--- src/rtl/conv_input_streamer.sv ---
// Streams a zero-padded WxW SRAM map into the conv input buffer: issue at 1+k, shift at 2+k, window flag at 3+k.
// stall freezes every stage for the cycle and suppresses reads, shifts and window flags; no data lost or repeated.
module conv_input_streamer #(
    parameter int MAX_W = 16,
    parameter int AW    = 8
) (
    input  logic          CLK,
    input  logic          RST_N,
    input  logic          start,
    input  logic [4:0]    cfg_width,
    input  logic          cfg_stride2,
    input  logic          stall,
    output logic          mem_rd_en,
    output logic [AW-1:0] mem_addr,
    input  logic [15:0]   mem_rdata,
    output logic [15:0]   cib_in,
    output logic          cib_shift,
    output logic          cib_zero_input,
    output logic          win_valid,
    output logic [3:0]    win_row,
    output logic [3:0]    win_col,
    output logic          busy,
    output logic          done
);

    typedef enum logic [1:0] {S_IDLE, S_STREAM, S_DRAIN, S_FIN} state_t;

    state_t state_q, state_d;

    logic [4:0]    w_q;
    logic          stride2_q;
    logic          bad_q;
    logic [4:0]    r_q, c_q;
    logic [4:0]    w_p1;
    logic          pad_now;
    logic          step;
    logic          last_pos;
    logic [AW-1:0] addr_now;

    logic          s0_vld, s0_pad, s0_rd;
    logic [4:0]    s0_r, s0_c;
    logic [AW-1:0] s0_addr;
    logic          s1_vld, s1_pad;
    logic [4:0]    s1_r, s1_c;
    logic          win_ok;
    logic          s2_win;
    logic [3:0]    row_q, col_q;

    logic          rd_live;
    logic          have_hold;
    logic [15:0]   hold_dat;

    assign w_p1     = w_q + 5'd1;
    assign pad_now  = (r_q == 5'd0) || (r_q == w_p1) || (c_q == 5'd0) || (c_q == w_p1);
    assign step     = (state_q == S_STREAM) && !bad_q && !stall;
    assign last_pos = (r_q == w_p1) && (c_q == w_p1);
    assign addr_now = AW'(r_q - 5'd1) * AW'(w_q) + AW'(c_q - 5'd1);
    // (r-2),(c-2) even is the same as r,c even
    assign win_ok   = (s1_r >= 5'd2) && (s1_c >= 5'd2) &&
                      (!stride2_q || (!s1_r[0] && !s1_c[0]));

    always_comb begin
        state_d = state_q;
        case (state_q)
            S_IDLE:   if (start) state_d = S_STREAM;
            S_STREAM: begin
                if (bad_q)                 state_d = S_DRAIN;
                else if (step && last_pos) state_d = S_DRAIN;
            end
            S_DRAIN:  if (!stall && !s0_vld && !s1_vld) state_d = S_FIN;
            S_FIN:    state_d = S_IDLE;
            default:  state_d = S_IDLE;
        endcase
    end

    always_ff @(posedge CLK or negedge RST_N) begin
        if (!RST_N) begin
            state_q   <= S_IDLE;
            w_q       <= '0;
            stride2_q <= 1'b0;
            bad_q     <= 1'b0;
            r_q       <= '0;
            c_q       <= '0;
        end else begin
            state_q <= state_d;
            if (state_q == S_IDLE && start) begin
                w_q       <= cfg_width;
                stride2_q <= cfg_stride2;
                bad_q     <= (cfg_width == 5'd0) || (int'(cfg_width) > MAX_W);
                r_q       <= '0;
                c_q       <= '0;
            end else if (step) begin
                if (c_q == w_p1) begin
                    c_q <= '0;
                    r_q <= r_q + 5'd1;
                end else begin
                    c_q <= c_q + 5'd1;
                end
            end
        end
    end

    always_ff @(posedge CLK or negedge RST_N) begin
        if (!RST_N) begin
            s0_vld  <= 1'b0;
            s0_pad  <= 1'b0;
            s0_rd   <= 1'b0;
            s0_r    <= '0;
            s0_c    <= '0;
            s0_addr <= '0;
            s1_vld  <= 1'b0;
            s1_pad  <= 1'b0;
            s1_r    <= '0;
            s1_c    <= '0;
            s2_win  <= 1'b0;
            row_q   <= '0;
            col_q   <= '0;
        end else if (!stall) begin
            s0_vld  <= step;
            s0_pad  <= pad_now;
            s0_rd   <= step && !pad_now;
            s0_r    <= r_q;
            s0_c    <= c_q;
            s0_addr <= addr_now;
            s1_vld  <= s0_vld;
            s1_pad  <= s0_pad;
            s1_r    <= s0_r;
            s1_c    <= s0_c;
            s2_win  <= s1_vld && win_ok;
            if (s1_vld) begin
                row_q <= 4'(s1_r - 5'd2);
                col_q <= 4'(s1_c - 5'd2);
            end
        end
    end

    // SRAM data is only valid for one cycle; park it if a stall lands on that cycle
    always_ff @(posedge CLK or negedge RST_N) begin
        if (!RST_N) begin
            rd_live   <= 1'b0;
            have_hold <= 1'b0;
            hold_dat  <= '0;
        end else begin
            rd_live <= mem_rd_en;
            if (stall && rd_live) begin
                hold_dat  <= mem_rdata;
                have_hold <= 1'b1;
            end else if (!stall) begin
                have_hold <= 1'b0;
            end
        end
    end

    assign mem_rd_en      = s0_rd && !stall;
    assign mem_addr       = s0_addr;
    assign cib_shift      = s1_vld && !stall;
    assign cib_zero_input = cib_shift && s1_pad;
    assign cib_in         = (s1_vld && !s1_pad) ? (have_hold ? hold_dat : mem_rdata) : 16'd0;
    assign win_valid      = s2_win && !stall;
    assign win_row        = row_q;
    assign win_col        = col_q;
    assign busy           = (state_q == S_STREAM) || (state_q == S_DRAIN);
    assign done           = (state_q == S_FIN);

endmodule

--- config.mk ---
export PLATFORM = ihp-sg13g2
export DESIGN_NAME = conv_input_streamer
export DESIGN_NICKNAME = d
export VERILOG_FILES = /design/src/rtl/conv_input_streamer.sv
export SDC_FILE = /design/constraint.sdc
export NUM_CORES = 1
export LEC_CHECK = 0
export ABC_AREA = 1
export CORE_ASPECT_RATIO = 1.4
export CORE_MARGIN = 30
export CORE_UTILIZATION = 55
export DETAILED_ROUTE_END_ITERATION = 10
export DONT_BUFFER_PORTS = 1
export GPL_ROUTABILITY_DRIVEN = 0
export GPL_TIMING_DRIVEN = 0
export PLACE_DENSITY = 0.79
export SYNTH_ARGS = -nofsm -noshare
export SYNTH_HDL_FRONTEND = slang
export SYNTH_SLANG_ARGS = --single-unit
--- constraint.sdc ---
create_clock -name CLK -period 2.2 [get_ports CLK]
set_clock_uncertainty 0.1 [all_clocks]
set_input_delay 0.22 -clock CLK [delete_from_list [all_inputs] [get_ports CLK]]
set_output_delay 0.22 -clock CLK [all_outputs]
set_load 0.03 [all_outputs]
--- ihp-sg13g2_excerpts/config.mk ---
# Excerpt of ihp-sg13g2/config.mk
# The design's config.mk overrides what is set with ?=.
export DONT_USE_CELLS += \
sg13g2_lgcp_1 \
sg13g2_sighold \
sg13g2_slgcp_1 \
sg13g2_dfrbp_2
export IO_PLACER_V ?= Metal2
export IO_PLACER_H ?= Metal3
export CORE_MARGIN ?= 17.5
export PLACE_DENSITY ?= 0.65
export MIN_ROUTING_LAYER    ?= Metal2
export MAX_ROUTING_LAYER    ?= Metal5
--- ihp-sg13g2_excerpts/tech.lef ---
# Excerpt of ihp-sg13g2/lef/sg13g2_tech.lef
LAYER Metal2
  TYPE ROUTING ;
  DIRECTION VERTICAL ;
  PITCH 0.48 ;
  WIDTH 0.20 ;
END Metal2
LAYER Metal3
  TYPE ROUTING ;
  DIRECTION HORIZONTAL ;
  PITCH 0.42 ;
  WIDTH 0.20 ;
END Metal3
LAYER Metal4
  TYPE ROUTING ;
  DIRECTION VERTICAL ;
  PITCH 0.48 ;
  WIDTH 0.20 ;
END Metal4
LAYER Metal5
  TYPE ROUTING ;
  DIRECTION HORIZONTAL ;
  PITCH 0.42 ;
  WIDTH 0.20 ;
END Metal5
# Excerpt of ihp-sg13g2/lef/sg13g2_stdcell.lef
SITE CoreSite
  CLASS CORE ;
  SIZE 0.48 BY 3.78 ;
END CoreSite
--- ihp-sg13g2_excerpts/setRC.tcl ---
# Excerpt of ihp-sg13g2/setRC.tcl
# Resistance in kohm and capacitance in pF, per um of wire. Final timing uses extracted values instead.
set_layer_rc -layer Metal2 -resistance 2.53519E-03 -capacitance 1.69121E-04
set_layer_rc -layer Metal3 -resistance 1.54329E-03 -capacitance 1.82832E-04
set_layer_rc -layer Metal4 -resistance 6.31424E-04 -capacitance 1.66454E-04
set_layer_rc -layer Metal5 -resistance 6.84051E-04 -capacitance 8.57431E-05
set_wire_rc -signal -resistance 2.07259E-03 -capacitance 1.73072E-04
set_wire_rc -clock -resistance 2.48603E-03 -capacitance 1.44812E-04
--- ihp-sg13g2_excerpts/cells.lib ---
/* Parts of the Liberty data used for synthesis and timing (excerpt, values as in the source).
   Cells: for some kinds of gate, the type with the most total area after synthesis of the first
   run. Some cells of the worst setup path after layout of the first run are included. Some of that
   path's arcs have their delay table, with only the index points near the path's slews and loads.
   Where several tables fit an arc's edges, the slowest sets its delay; tables that set no delay on
   this path are left out. Everything else is left out. */
/* ihp-sg13g2/lib/sg13g2_stdcell_typ_1p20V_25C.lib */
library (sg13g2_stdcell_typ_1p20V_25C) {
  delay_model : table_lookup;
  capacitive_load_unit (1,pf);
  leakage_power_unit : "1pW";
  time_unit : "1ns";
  voltage_unit : "1V";
  input_threshold_pct_fall : 50;
  input_threshold_pct_rise : 50;
  nom_temperature : 25;
  nom_voltage : 1.2;
  output_threshold_pct_fall : 50;
  output_threshold_pct_rise : 50;
  slew_lower_threshold_pct_fall : 20;
  slew_lower_threshold_pct_rise : 20;
  slew_upper_threshold_pct_fall : 80;
  slew_upper_threshold_pct_rise : 80;
  operating_conditions (sg13g2_stdcell_typ_1p20V_25C) {
    process : 1;
    temperature : 25;
    voltage : 1.2;
  }
  lu_table_template (TIMING_DELAY_7x7ds1) {
    variable_1 : input_net_transition;
    variable_2 : total_output_net_capacitance;
  }
  cell (sg13g2_a21oi_1) {
    area : 9.072;
    cell_leakage_power : 114.477;
    pin (Y) {
      direction : "output";
      function : "!((A1*A2)+B1)";
    }
    pin (A1) {
      direction : "input";
      capacitance : 0.00301392;
    }
    pin (A2) {
      direction : "input";
      capacitance : 0.00304949;
    }
    pin (B1) {
      direction : "input";
      capacitance : 0.00287829;
    }
  }
  cell (sg13g2_buf_1) {
    area : 7.2576;
    pin (X) {
      direction : "output";
      function : "A";
      timing () {
        related_pin : "A";
        timing_sense : positive_unate;
        timing_type : combinational;
        cell_fall (TIMING_DELAY_7x7ds1) {
          index_1 ("0.0186, 0.0966");
          index_2 ("0.001, 0.0234");
          values ( \
            "0.0526983, 0.107891", \
            "0.0854813, 0.142136" \
          );
        }
      }
    }
    pin (A) {
      direction : "input";
      capacitance : 0.00226339;
    }
  }
  cell (sg13g2_dfrbpq_1) {
    area : 48.9888;
    cell_leakage_power : 510.516;
    pin (Q) {
      direction : "output";
      function : "IQ";
    }
    pin (CLK) {
      direction : "input";
      capacitance : 0.00276968;
    }
    pin (D) {
      direction : "input";
      capacitance : 0.00141962;
    }
    pin (RESET_B) {
      direction : "input";
      capacitance : 0.00508666;
    }
    ff (IQ,IQN) {
      clear : "RESET_B'";
      clocked_on : "CLK";
      next_state : "D";
    }
  }
  cell (sg13g2_dfrbpq_2) {
    area : 50.8032;
    pin (Q) {
      direction : "output";
      function : "IQ";
      timing () {
        related_pin : "CLK";
        timing_sense : non_unate;
        timing_type : rising_edge;
        cell_fall (TIMING_DELAY_7x7ds1) {
          index_1 ("0.0186, 0.0966, 0.174");
          index_2 ("0.001, 0.0468, 0.078");
          values ( \
            "0.166796, 0.229169, 0.264228", \
            "0.204373, 0.266674, 0.301771", \
            "0.229688, 0.291984, 0.327085" \
          );
        }
      }
    }
    pin (CLK) {
      direction : "input";
      capacitance : 0.00277906;
    }
    pin (D) {
      direction : "input";
      capacitance : 0.00142328;
    }
    pin (RESET_B) {
      direction : "input";
      capacitance : 0.00513072;
    }
    ff (IQ,IQN) {
      clear : "RESET_B'";
      clocked_on : "CLK";
      next_state : "D";
    }
  }
  cell (sg13g2_nand2_1) {
    area : 7.2576;
    cell_leakage_power : 81.2456;
    pin (Y) {
      direction : "output";
      function : "!(A*B)";
      timing () {
        related_pin : "A";
        timing_sense : negative_unate;
        timing_type : combinational;
        cell_fall (TIMING_DELAY_7x7ds1) {
          index_1 ("0.0186, 0.0966, 0.174");
          index_2 ("0.001, 0.0234");
          values ( \
            "0.0301493, 0.124142", \
            "0.0529312, 0.165599", \
            "0.0657727, 0.201198" \
          );
        }
      }
    }
    pin (A) {
      direction : "input";
      capacitance : 0.00288593;
    }
    pin (B) {
      direction : "input";
      capacitance : 0.00297812;
    }
  }
  cell (sg13g2_nor2_1) {
    area : 7.2576;
    cell_leakage_power : 82.9235;
    pin (Y) {
      direction : "output";
      function : "!(A+B)";
    }
    pin (A) {
      direction : "input";
      capacitance : 0.00304068;
    }
    pin (B) {
      direction : "input";
      capacitance : 0.00291906;
    }
  }
  cell (sg13g2_nor2_2) {
    area : 10.8864;
    pin (Y) {
      direction : "output";
      function : "!(A+B)";
      timing () {
        related_pin : "A";
        timing_sense : negative_unate;
        timing_type : combinational;
        cell_rise (TIMING_DELAY_7x7ds1) {
          index_1 ("0.0186, 0.0966");
          index_2 ("0.001, 0.0234, 0.039");
          values ( \
            "0.0393946, 0.106203, 0.15156", \
            "0.0627281, 0.136898, 0.183051" \
          );
        }
      }
    }
    pin (A) {
      direction : "input";
      capacitance : 0.00580332;
    }
    pin (B) {
      direction : "input";
      capacitance : 0.00560432;
    }
  }
  cell (sg13g2_or2_2) {
    area : 10.8864;
    pin (X) {
      direction : "output";
      function : "(A+B)";
      timing () {
        related_pin : "A";
        timing_sense : positive_unate;
        timing_type : combinational;
        cell_rise (TIMING_DELAY_7x7ds1) {
          index_1 ("0.0966, 0.174, 0.3294");
          index_2 ("0.001, 0.0468");
          values ( \
            "0.108122, 0.1805", \
            "0.136502, 0.211023", \
            "0.177926, 0.256542" \
          );
        }
      }
    }
    pin (A) {
      direction : "input";
      capacitance : 0.00245609;
    }
    pin (B) {
      direction : "input";
      capacitance : 0.00228363;
    }
  }
  cell (sg13g2_xnor2_1) {
    area : 14.5152;
    cell_leakage_power : 194.767;
    pin (Y) {
      direction : "output";
      function : "!(A^B)";
    }
    pin (A) {
      direction : "input";
      capacitance : 0.00562179;
    }
    pin (B) {
      direction : "input";
      capacitance : 0.00508831;
    }
  }
  cell (sg13g2_xor2_1) {
    area : 14.5152;
    pin (X) {
      direction : "output";
      function : "(A^B)";
      timing () {
        related_pin : "B";
        timing_sense : positive_unate;
        timing_type : combinational;
        when : "!A";
        cell_rise (TIMING_DELAY_7x7ds1) {
          index_1 ("0.0966, 0.174");
          index_2 ("0.001, 0.0234");
          values ( \
            "0.106176, 0.236836", \
            "0.127468, 0.258204" \
          );
        }
      }
    }
    pin (A) {
      direction : "input";
      capacitance : 0.00574527;
    }
    pin (B) {
      direction : "input";
      capacitance : 0.00513561;
    }
  }
}
==> Cells and area after synthesis of the first run, for the excerpt's cell types <==
{ "synth_cell_usage": {"columns": ["lib_cell", "n", "total_area_um2"], "rows": [
  ["dfrbpq_1", 79, 3870.1],
  ["nand2_1", 126, 914.5],
  ["xnor2_1", 33, 479.0],
  ["a21oi_1", 52, 471.7],
  ["nor2_1", 61, 442.7],
  ["xor2_1", 14, 203.2],
  ["buf_1", 16, 116.1],
  ["nor2_2", 4, 43.5],
  ["or2_2", 1, 10.9],
  ["types not in the excerpt (22)", 243, 2316.8],
  ["all cells", 629, 8868.6]
]} }

==> Slew, load and delay along the final worst setup path of the first run <==
Extracted parasitics: loads include the wires, and delays are computed at the effective capacitance, not at the whole load.
{ "layout_launch": {"path_type": "reg2reg", "launch_clk_at_ns": 0.2887} }
{ "layout_arcs": {"columns": ["lib_cell", "arc", "edges", "input_wire_delay_ns", "input_transition_ns", "output_load_pF", "arc_delay_ns"], "rows": [
  ["dfrbpq_2", "CLK->Q", "rise->fall", 0.0000, 0.0273, 0.0300, 0.2100],
  ["nor2_2", "A->Y", "fall->rise", 0.0007, 0.0586, 0.0312, 0.1448],
  ["nand3_1", "A->Y", "rise->fall", 0.0003, 0.1447, 0.0094, 0.1396],
  ["buf_2", "A->X", "fall->fall", 0.0001, 0.1148, 0.0115, 0.1175],
  ["buf_1", "A->X", "fall->fall", 0.0000, 0.0329, 0.0103, 0.0816],
  ["nor2_2", "A->Y", "fall->rise", 0.0002, 0.0408, 0.0222, 0.1109],
  ["nand2_2", "A->Y", "rise->fall", 0.0004, 0.1129, 0.0104, 0.0770],
  ["nand3_1", "A->Y", "fall->rise", 0.0001, 0.0565, 0.0091, 0.0637],
  ["nand2b_2", "A_N->Y", "rise->rise", 0.0001, 0.0635, 0.0079, 0.1009],
  ["nand2_1", "A->Y", "rise->fall", 0.0001, 0.0348, 0.0057, 0.0555],
  ["xor2_1", "B->X", "fall->fall", 0.0000, 0.0461, 0.0067, 0.1076],
  ["inv_2", "A->Y", "fall->rise", 0.0001, 0.0678, 0.0126, 0.0489],
  ["xnor2_1", "B->Y", "rise->rise", 0.0002, 0.0402, 0.0097, 0.1073],
  ["xor2_1", "B->X", "rise->rise", 0.0001, 0.1075, 0.0138, 0.1838],
  ["or2_2", "A->X", "rise->rise", 0.0003, 0.1382, 0.0125, 0.1417],
  ["nand3_1", "A->Y", "rise->fall", 0.0001, 0.0419, 0.0115, 0.1171],
  ["nand2_1", "B->Y", "fall->rise", 0.0001, 0.1241, 0.0069, 0.0805],
  ["nand2_2", "A->Y", "rise->fall", 0.0001, 0.0588, 0.0071, 0.0533],
  ["nand2_2", "A->Y", "fall->rise", 0.0000, 0.0395, 0.0121, 0.0430],
  ["nand2_2", "B->Y", "rise->fall", 0.0001, 0.0473, 0.0137, 0.0712],
  ["nand3_1", "A->Y", "fall->rise", 0.0001, 0.0681, 0.0044, 0.0523],
  ["nand3_1", "B->Y", "rise->fall", 0.0000, 0.0519, 0.0037, 0.0813],
  ["nand2_1", "A->Y", "fall->rise", 0.0000, 0.0597, 0.0020, 0.0373]
]} }
{ "layout_capture": {"t_arrival_ns": 2.5188, "required_ns": 2.2808, "slack_ns": -0.2380} }

==> results.toml, run 1 <==
[worst_setup_path]
cp-end-kind = "flip-flop"
crit_fanout = 7
critPathLaunchType = "flip-flop"
crit_path_frequent_cell = "nand3_1"
path_class = "reg2reg"
path_cells = "nor2_2 -> nand3_1 -> buf_2 -> buf_1 -> nor2_2 -> nand2_2 -> nand3_1 -> nand2b_2 -> nand2_1 -> xor2_1 -> inv_2 -> xnor2_1 -> xor2_1 -> or2_2 -> nand3_1 -> nand2_1 -> nand2_2 -> nand2_2 -> nand2_2 -> nand3_1 -> nand3_1 -> nand2_1"
critPathRequiredTime_ps = 2280
crit_slowest_cell = "dfrbpq_2"
cp.arrival_ps = 2520
cp_num_buf_inv = 3
critPathMaxStageDelay_ps = 210
path_delay_family = "simple AND/OR/NAND/NOR gates"

[timing]
period_minus_slack_ps = 2440
finalCritPeriodShare_pct = 111
worst_slew_pin_slew_ps = 479
whs_ps = -52.1
hold_viol_final = 56
clock.fmax_mhz = 410
drv_fanout = 1
setup_slack_ps = -238
finalSetupViolCount = 4
slew_viol_final = 0
maxSlewHeadroom_pct = 80.9
rsz0062_at_grt = "yes"

[detailed_routing]
num_vias = 4744
drt-total-wl_um = 19600
via_per_inst = 6.36
wl_per_cell_um = 26.3
drc_errors = 0
dr.pass1.iters = 5
ant_nets = 0
first_iter_violations = 425

[synthesis]
seq_area_frac_synth_pct = 43.6
ys_top_cells_by_area = "dfrbpq_1, nand2_1, nand3_1, xnor2_1, a21oi_1"
yosys.area.top_type = "dfrbpq_1"
syn_area_sq_mm = 0.00887
synth_top_cell_area_share_pct = 43.6
syn_area_per_cell_sq_um = 14.1
synth_nets = 655
syn_inst = 629
ys_ff_latch = 79
yosys_warnings = 1
synth.distinct_cells = 31

[hold_path]
worstHoldPathType = "in2async"

[floorplan]
fp.dieH_um = 210
fp-row-count = 39
core_sq_mm = 0.0158
start_util_pct = 56.2
die_w_um = 167
die-area_sq_mm = 0.0352
taps = 0
ios = 64

[clocking]
clock_sinks = 79
h-tree-depth = 4
clk_latency_ps = 300
clkTransAtPathRegs_ps = 30
clockRootBuffer = "buf_8"
numCtsBuffers = 17
clockBufferDepth = 2
cts_tree = "built"

[layout]
area_growth_pct = 19.8
layout-drive-gt1-share_pct = 11.4
diodes = 0
fillerInstances = 724
finish.utilization_pct = 67.4
mostFrequentLayoutCells = "nand2_1, buf_1, dfrbpq_1"
seqCellArea_sq_mm = 0.00387
postLayoutCellArea_sq_mm = 0.0106
layout_commonest_cell = "nand2_1"
multiInputGateArea_sq_mm = 0.00447
nets = 773

[place]
port_buffers = 0
dpl-instance-area_sq_mm = 0.00899
hpwlAfterDp_um = 13500

[grt]
grt-ovfl-total = 0
track_usage_pct = 7.35
grt_max_degree = 60
antenna_found_initial = 0
grt_pass1_vias = 4309
grt_pass1_wl_um = 29900

[outcome]
status = "complete, but fails checks"
violations = "hold timing, fanout limit, setup timing"

[flow_run]
drv_cap = 0
timing repair:
action,in CTS,in global routing
pin swaps,31,23
setup buffers,41,17
endpoints found under the setup margin,11,11
gates resized for setup,19,15
hold buffers,25,0
hold endpoints to repair,41,0
final timing paths:
| path | start | end | slack (ps) | depth (start not counted) |
|---|---|---|---|---|
| setup reg to reg | r_q[0]$_DFFE_PN0P_ | mem_addr[7]$_DFFE_PN0N_ | -240 | 22 |
| min in group CLK | cfg_width[1] | bad_q$_DFFE_PN0P_ | 30 | 3 |
| max in group asynchronous | RST_N | w_q[1]$_DFFE_PN0P_ | 1250 | 3 |
| setup / recovery | r_q[0]$_DFFE_PN0P_ | mem_addr[7]$_DFFE_PN0N_ | -240 | 22 |
| hold / removal | RST_N | s0_r[2]$_DFFE_PN0N_ | -50 | 0 |
| hold reg to reg | s0_r[3]$_DFFE_PN0N_ | s0_r[3]$_DFFE_PN0N_ | 190 | 2 |
per-layer routing:
metal / part of all wire, % / global-route usage [%] / wire, um
Metal2: 58 / 21.8 / 11400
Metal3: 33 / 8.62 / 6520
Metal4: 8.4 / 0.590 / 1650
Metal5: 0.14 / 0 / 28
stage by stage:
step | TNS, ps | instances | setup WS [ps] | hold WS, ps
after global placement | -431 | 629 | -211 | 177
after floorplan | 0 | 629 | 4.00 | 168
after detailed placement | -1740 | 646 | -480 | 181
after global routing | -1340 | 746 | -398 | 8.33
final | -561 | 746 | -238 | -52.1
after CTS | -257 | 729 | -135 | 0.340
registers in the layout (all words and copies together), names as in the netlist, 2 cells and up:
register and cells:
c_q 5, hold_dat 16, mem_addr 8, r_q 5
s0_c 5, s0_r 5, s1_c 5, s1_r 5
state_q 2, w_q 5, win_col 4, win_row 4
final cells by class:
class                           instances  share of cell area [%]
Timing Repair Buffer                  100                    9.03
Multi-Input combinational cell        460                    42.1
Clock buffer                           17                    7.05
Inverter                               67                    3.60
Buffer                                 22                    1.74
Sequential cell                        79                    36.4
Clock inverter                          1                  0.0512
synthesized netlist by cell type:
cell type	instances
o21ai_1	24
nand4_1	4
nand3b_1	1
a22oi_1	4
nand2b_1	7
nor3_1	9
a21oi_2	2
inv_2	5
xnor2_1	33
dfrbpq_1	79
xor2_1	14
nand3_1	57
nand2b_2	2
mux2_1	22
nor2_1	61
a21o_1	4
nand2_1	126
nand2_2	18
and2_1	3
a21oi_1	52
buf_16	1
nor2_2	4
buf_8	1
or2_1	2
nor2b_2	1
or2_2	1
buf_2	5
nor4_1	3
inv_1	62
nor2b_1	6
buf_1	16
cells by family after synthesis:
family | Yosys count | share of synthesized area, %
AO/OA/AOI/OAI | 86 | 9.16
XOR/XNOR | 47 | 7.69
buffers and inverters | 90 | 6.81
flip-flops | 79 | 43.6
multiplexers | 22 | 4.50
AND/OR/NAND/NOR | 305 | 28.2
Power of run 1 is not shown: default switching activity piles up to over one toggle a cycle in this logic, so the estimate is an artifact.
==> inputs of run 2 (changes only) <==
Settings changed: PLACE_DENSITY 0.79 to 0.76.
Clock period 2.2 ns to 2.3 ns, I/O delays scaled along.
==> run 2 against run 1 <==
Compared with the run above:
- the flow still finishes with violations (hold timing, fanout limit, setup timing)
- clock-buffer cell count unchanged
- global-route usage up 0.10 points
- core utilization up 0.66 points
- flip-flop and latch count unchanged
- highest routed layer is now Metal4
==> results.toml, run 2 (synthesized netlist as in run 1, its figures left out) <==
[floorplan]
die-area_sq_mm = 0.0352
taps = 0
fp-row-count = 39
start_util_pct = 56.2
die_w_um = 167
fp.dieH_um = 210
core_sq_mm = 0.0158
ios = 64

[timing]
slew_viol_final = 0
finalSetupViolCount = 2
drv_fanout = 1
whs_ps = -43.9
period_minus_slack_ps = 2370
finalCritPeriodShare_pct = 103
rsz0062_at_grt = "yes"
hold_viol_final = 69
clock.fmax_mhz = 422
worst_slew_pin_slew_ps = 474
maxSlewHeadroom_pct = 81.1
setup_slack_ps = -70.5

[flow_run]
drv_cap = 0

[grt]
grt_pass1_wl_um = 30400
track_usage_pct = 7.45
grt-ovfl-total = 0
grt_max_degree = 72
antenna_found_initial = 0
grt_pass1_vias = 4415

[clocking]
clockRootBuffer = "buf_8"
h-tree-depth = 4
clockBufferDepth = 2
clk_latency_ps = 290
numCtsBuffers = 17
clkTransAtPathRegs_ps = 30
clock_sinks = 79
cts_tree = "built"

[detailed_routing]
ant_nets = 0
drc_errors = 0
dr.pass1.iters = 4
wl_per_cell_um = 26.3
via_per_inst = 6.37
num_vias = 4836
drt-total-wl_um = 20000
first_iter_violations = 334

[worst_setup_path]
cp-endpoint = "mem_addr[7]$_DFFE_PN0N_"
critPathLaunchType = "flip-flop"
cp.arrival_ps = 2450
crit_fanout = 6
r2r-start = "r_q[0]$_DFFE_PN0P_"
crit_slowest_cell = "dfrbpq_2"
crit_start = "r_q[0]$_DFFE_PN0P_"
critPathMaxStageDelay_ps = 190
r2r_cells = 23
rrSetupSlack_ps = -70
timing.rr.end = "mem_addr[7]$_DFFE_PN0N_"
path_class = "reg2reg"
crit_cells = 23
critPathRequiredTime_ps = 2380
cp_num_buf_inv = 2
path_delay_family = "simple AND/OR/NAND/NOR gates"
crit_path_frequent_cell = "nand2_2"
cp-end-kind = "flip-flop"
path_cells = "nor2_2 -> nand3_1 -> buf_2 -> xnor2_1 -> nand3_1 -> nand2_2 -> xnor2_1 -> nand2_1 -> nand2_1 -> nand2_1 -> nand3_1 -> buf_1 -> nand2_2 -> nand2_1 -> nand3_1 -> nand2_2 -> nor2_2 -> o21ai_1 -> nand2_2 -> nand2_2 -> nand2_2 -> nand3_1 -> nand2_1"

[layout]
nets = 786
layout_commonest_cell = "nand2_1"
regMostFlops = "hold_dat"
layout-drive-gt1-share_pct = 12.0
area_growth_pct = 21.0
diodes = 0
mostFrequentLayoutCells = "nand2_1, buf_1, dfrbpq_1"
largest_reg_flops = 16

[place]
hpwlAfterDp_um = 13800
dp_slack_ps = -387
port_buffers = 0

[outcome]
status = "complete, but fails checks"
violations = "hold timing, fanout limit, setup timing"

[hold_path]
worstHoldPathType = "in2async"
## run 2: stage by stage
step	utilization, %	std cells	cell area [sq um]	TNS (ps)
2_1_floorplan	-	629	8870	0
3_3_place_gp	56.2	629	8870	-213
3_5_place_dp	57.0	646	8990	-1110
4_1_cts	66.7	739	10500	-36.7
5_1_grt	68.0	759	10700	-717
6_report	68.0	759	10700	-99.1
## run 2: worst min path at each step
stage                        startpoint                endpoint  slack, ps
global route                      RST_N  state_q[1]$_DFFE_PN0P_         20
finish                            RST_N  state_q[1]$_DFFE_PN0P_        -40
CTS                               RST_N      r_q[0]$_DFFE_PN0P_          7
global placement    s0_c[1]$_DFFE_PN0N_     s0_c[1]$_DFFE_PN0N_        180
detailed placement  s0_r[4]$_DFFE_PN0N_     s0_r[4]$_DFFE_PN0N_        180
floorplan           s0_c[1]$_DFFE_PN0N_     s0_c[1]$_DFFE_PN0N_        170
## run 2: routing by layer
| layer | wire, um | vias up | GRT usage, % |
|---|---|---|---|
| Metal1 | - | 2356 | - |
| Metal2 | 11700 | 2223 | 22.2 |
| Metal3 | 6570 | 257 | 8.69 |
| Metal4 | 1700 | 0 | 0.553 |
| Metal5 | 0 | - | 0 |
## run 2: final cells by class
type	count	area, sq um
clock buffers	17	749
clock inverters	1	5.44
fillers	754	5050
repair buffers	113	1050
flip-flops and latches	79	3880
plain buffers	22	185
multi-input cells	460	4480
inverters	67	390
## run 2: repair_timing
| action | 4_1_cts | 5_1_grt |
|---|---|---|
| hold buffers | 24 | 0 |
| pin swaps | 33 | 31 |
| endpoints found under the setup margin | 7 | 12 |
| endpoints found under the hold margin | 32 | 0 |
| setup buffers | 52 | 22 |
| resized for setup | 15 | 25 |
Power of run 2 is left out for the same reason.
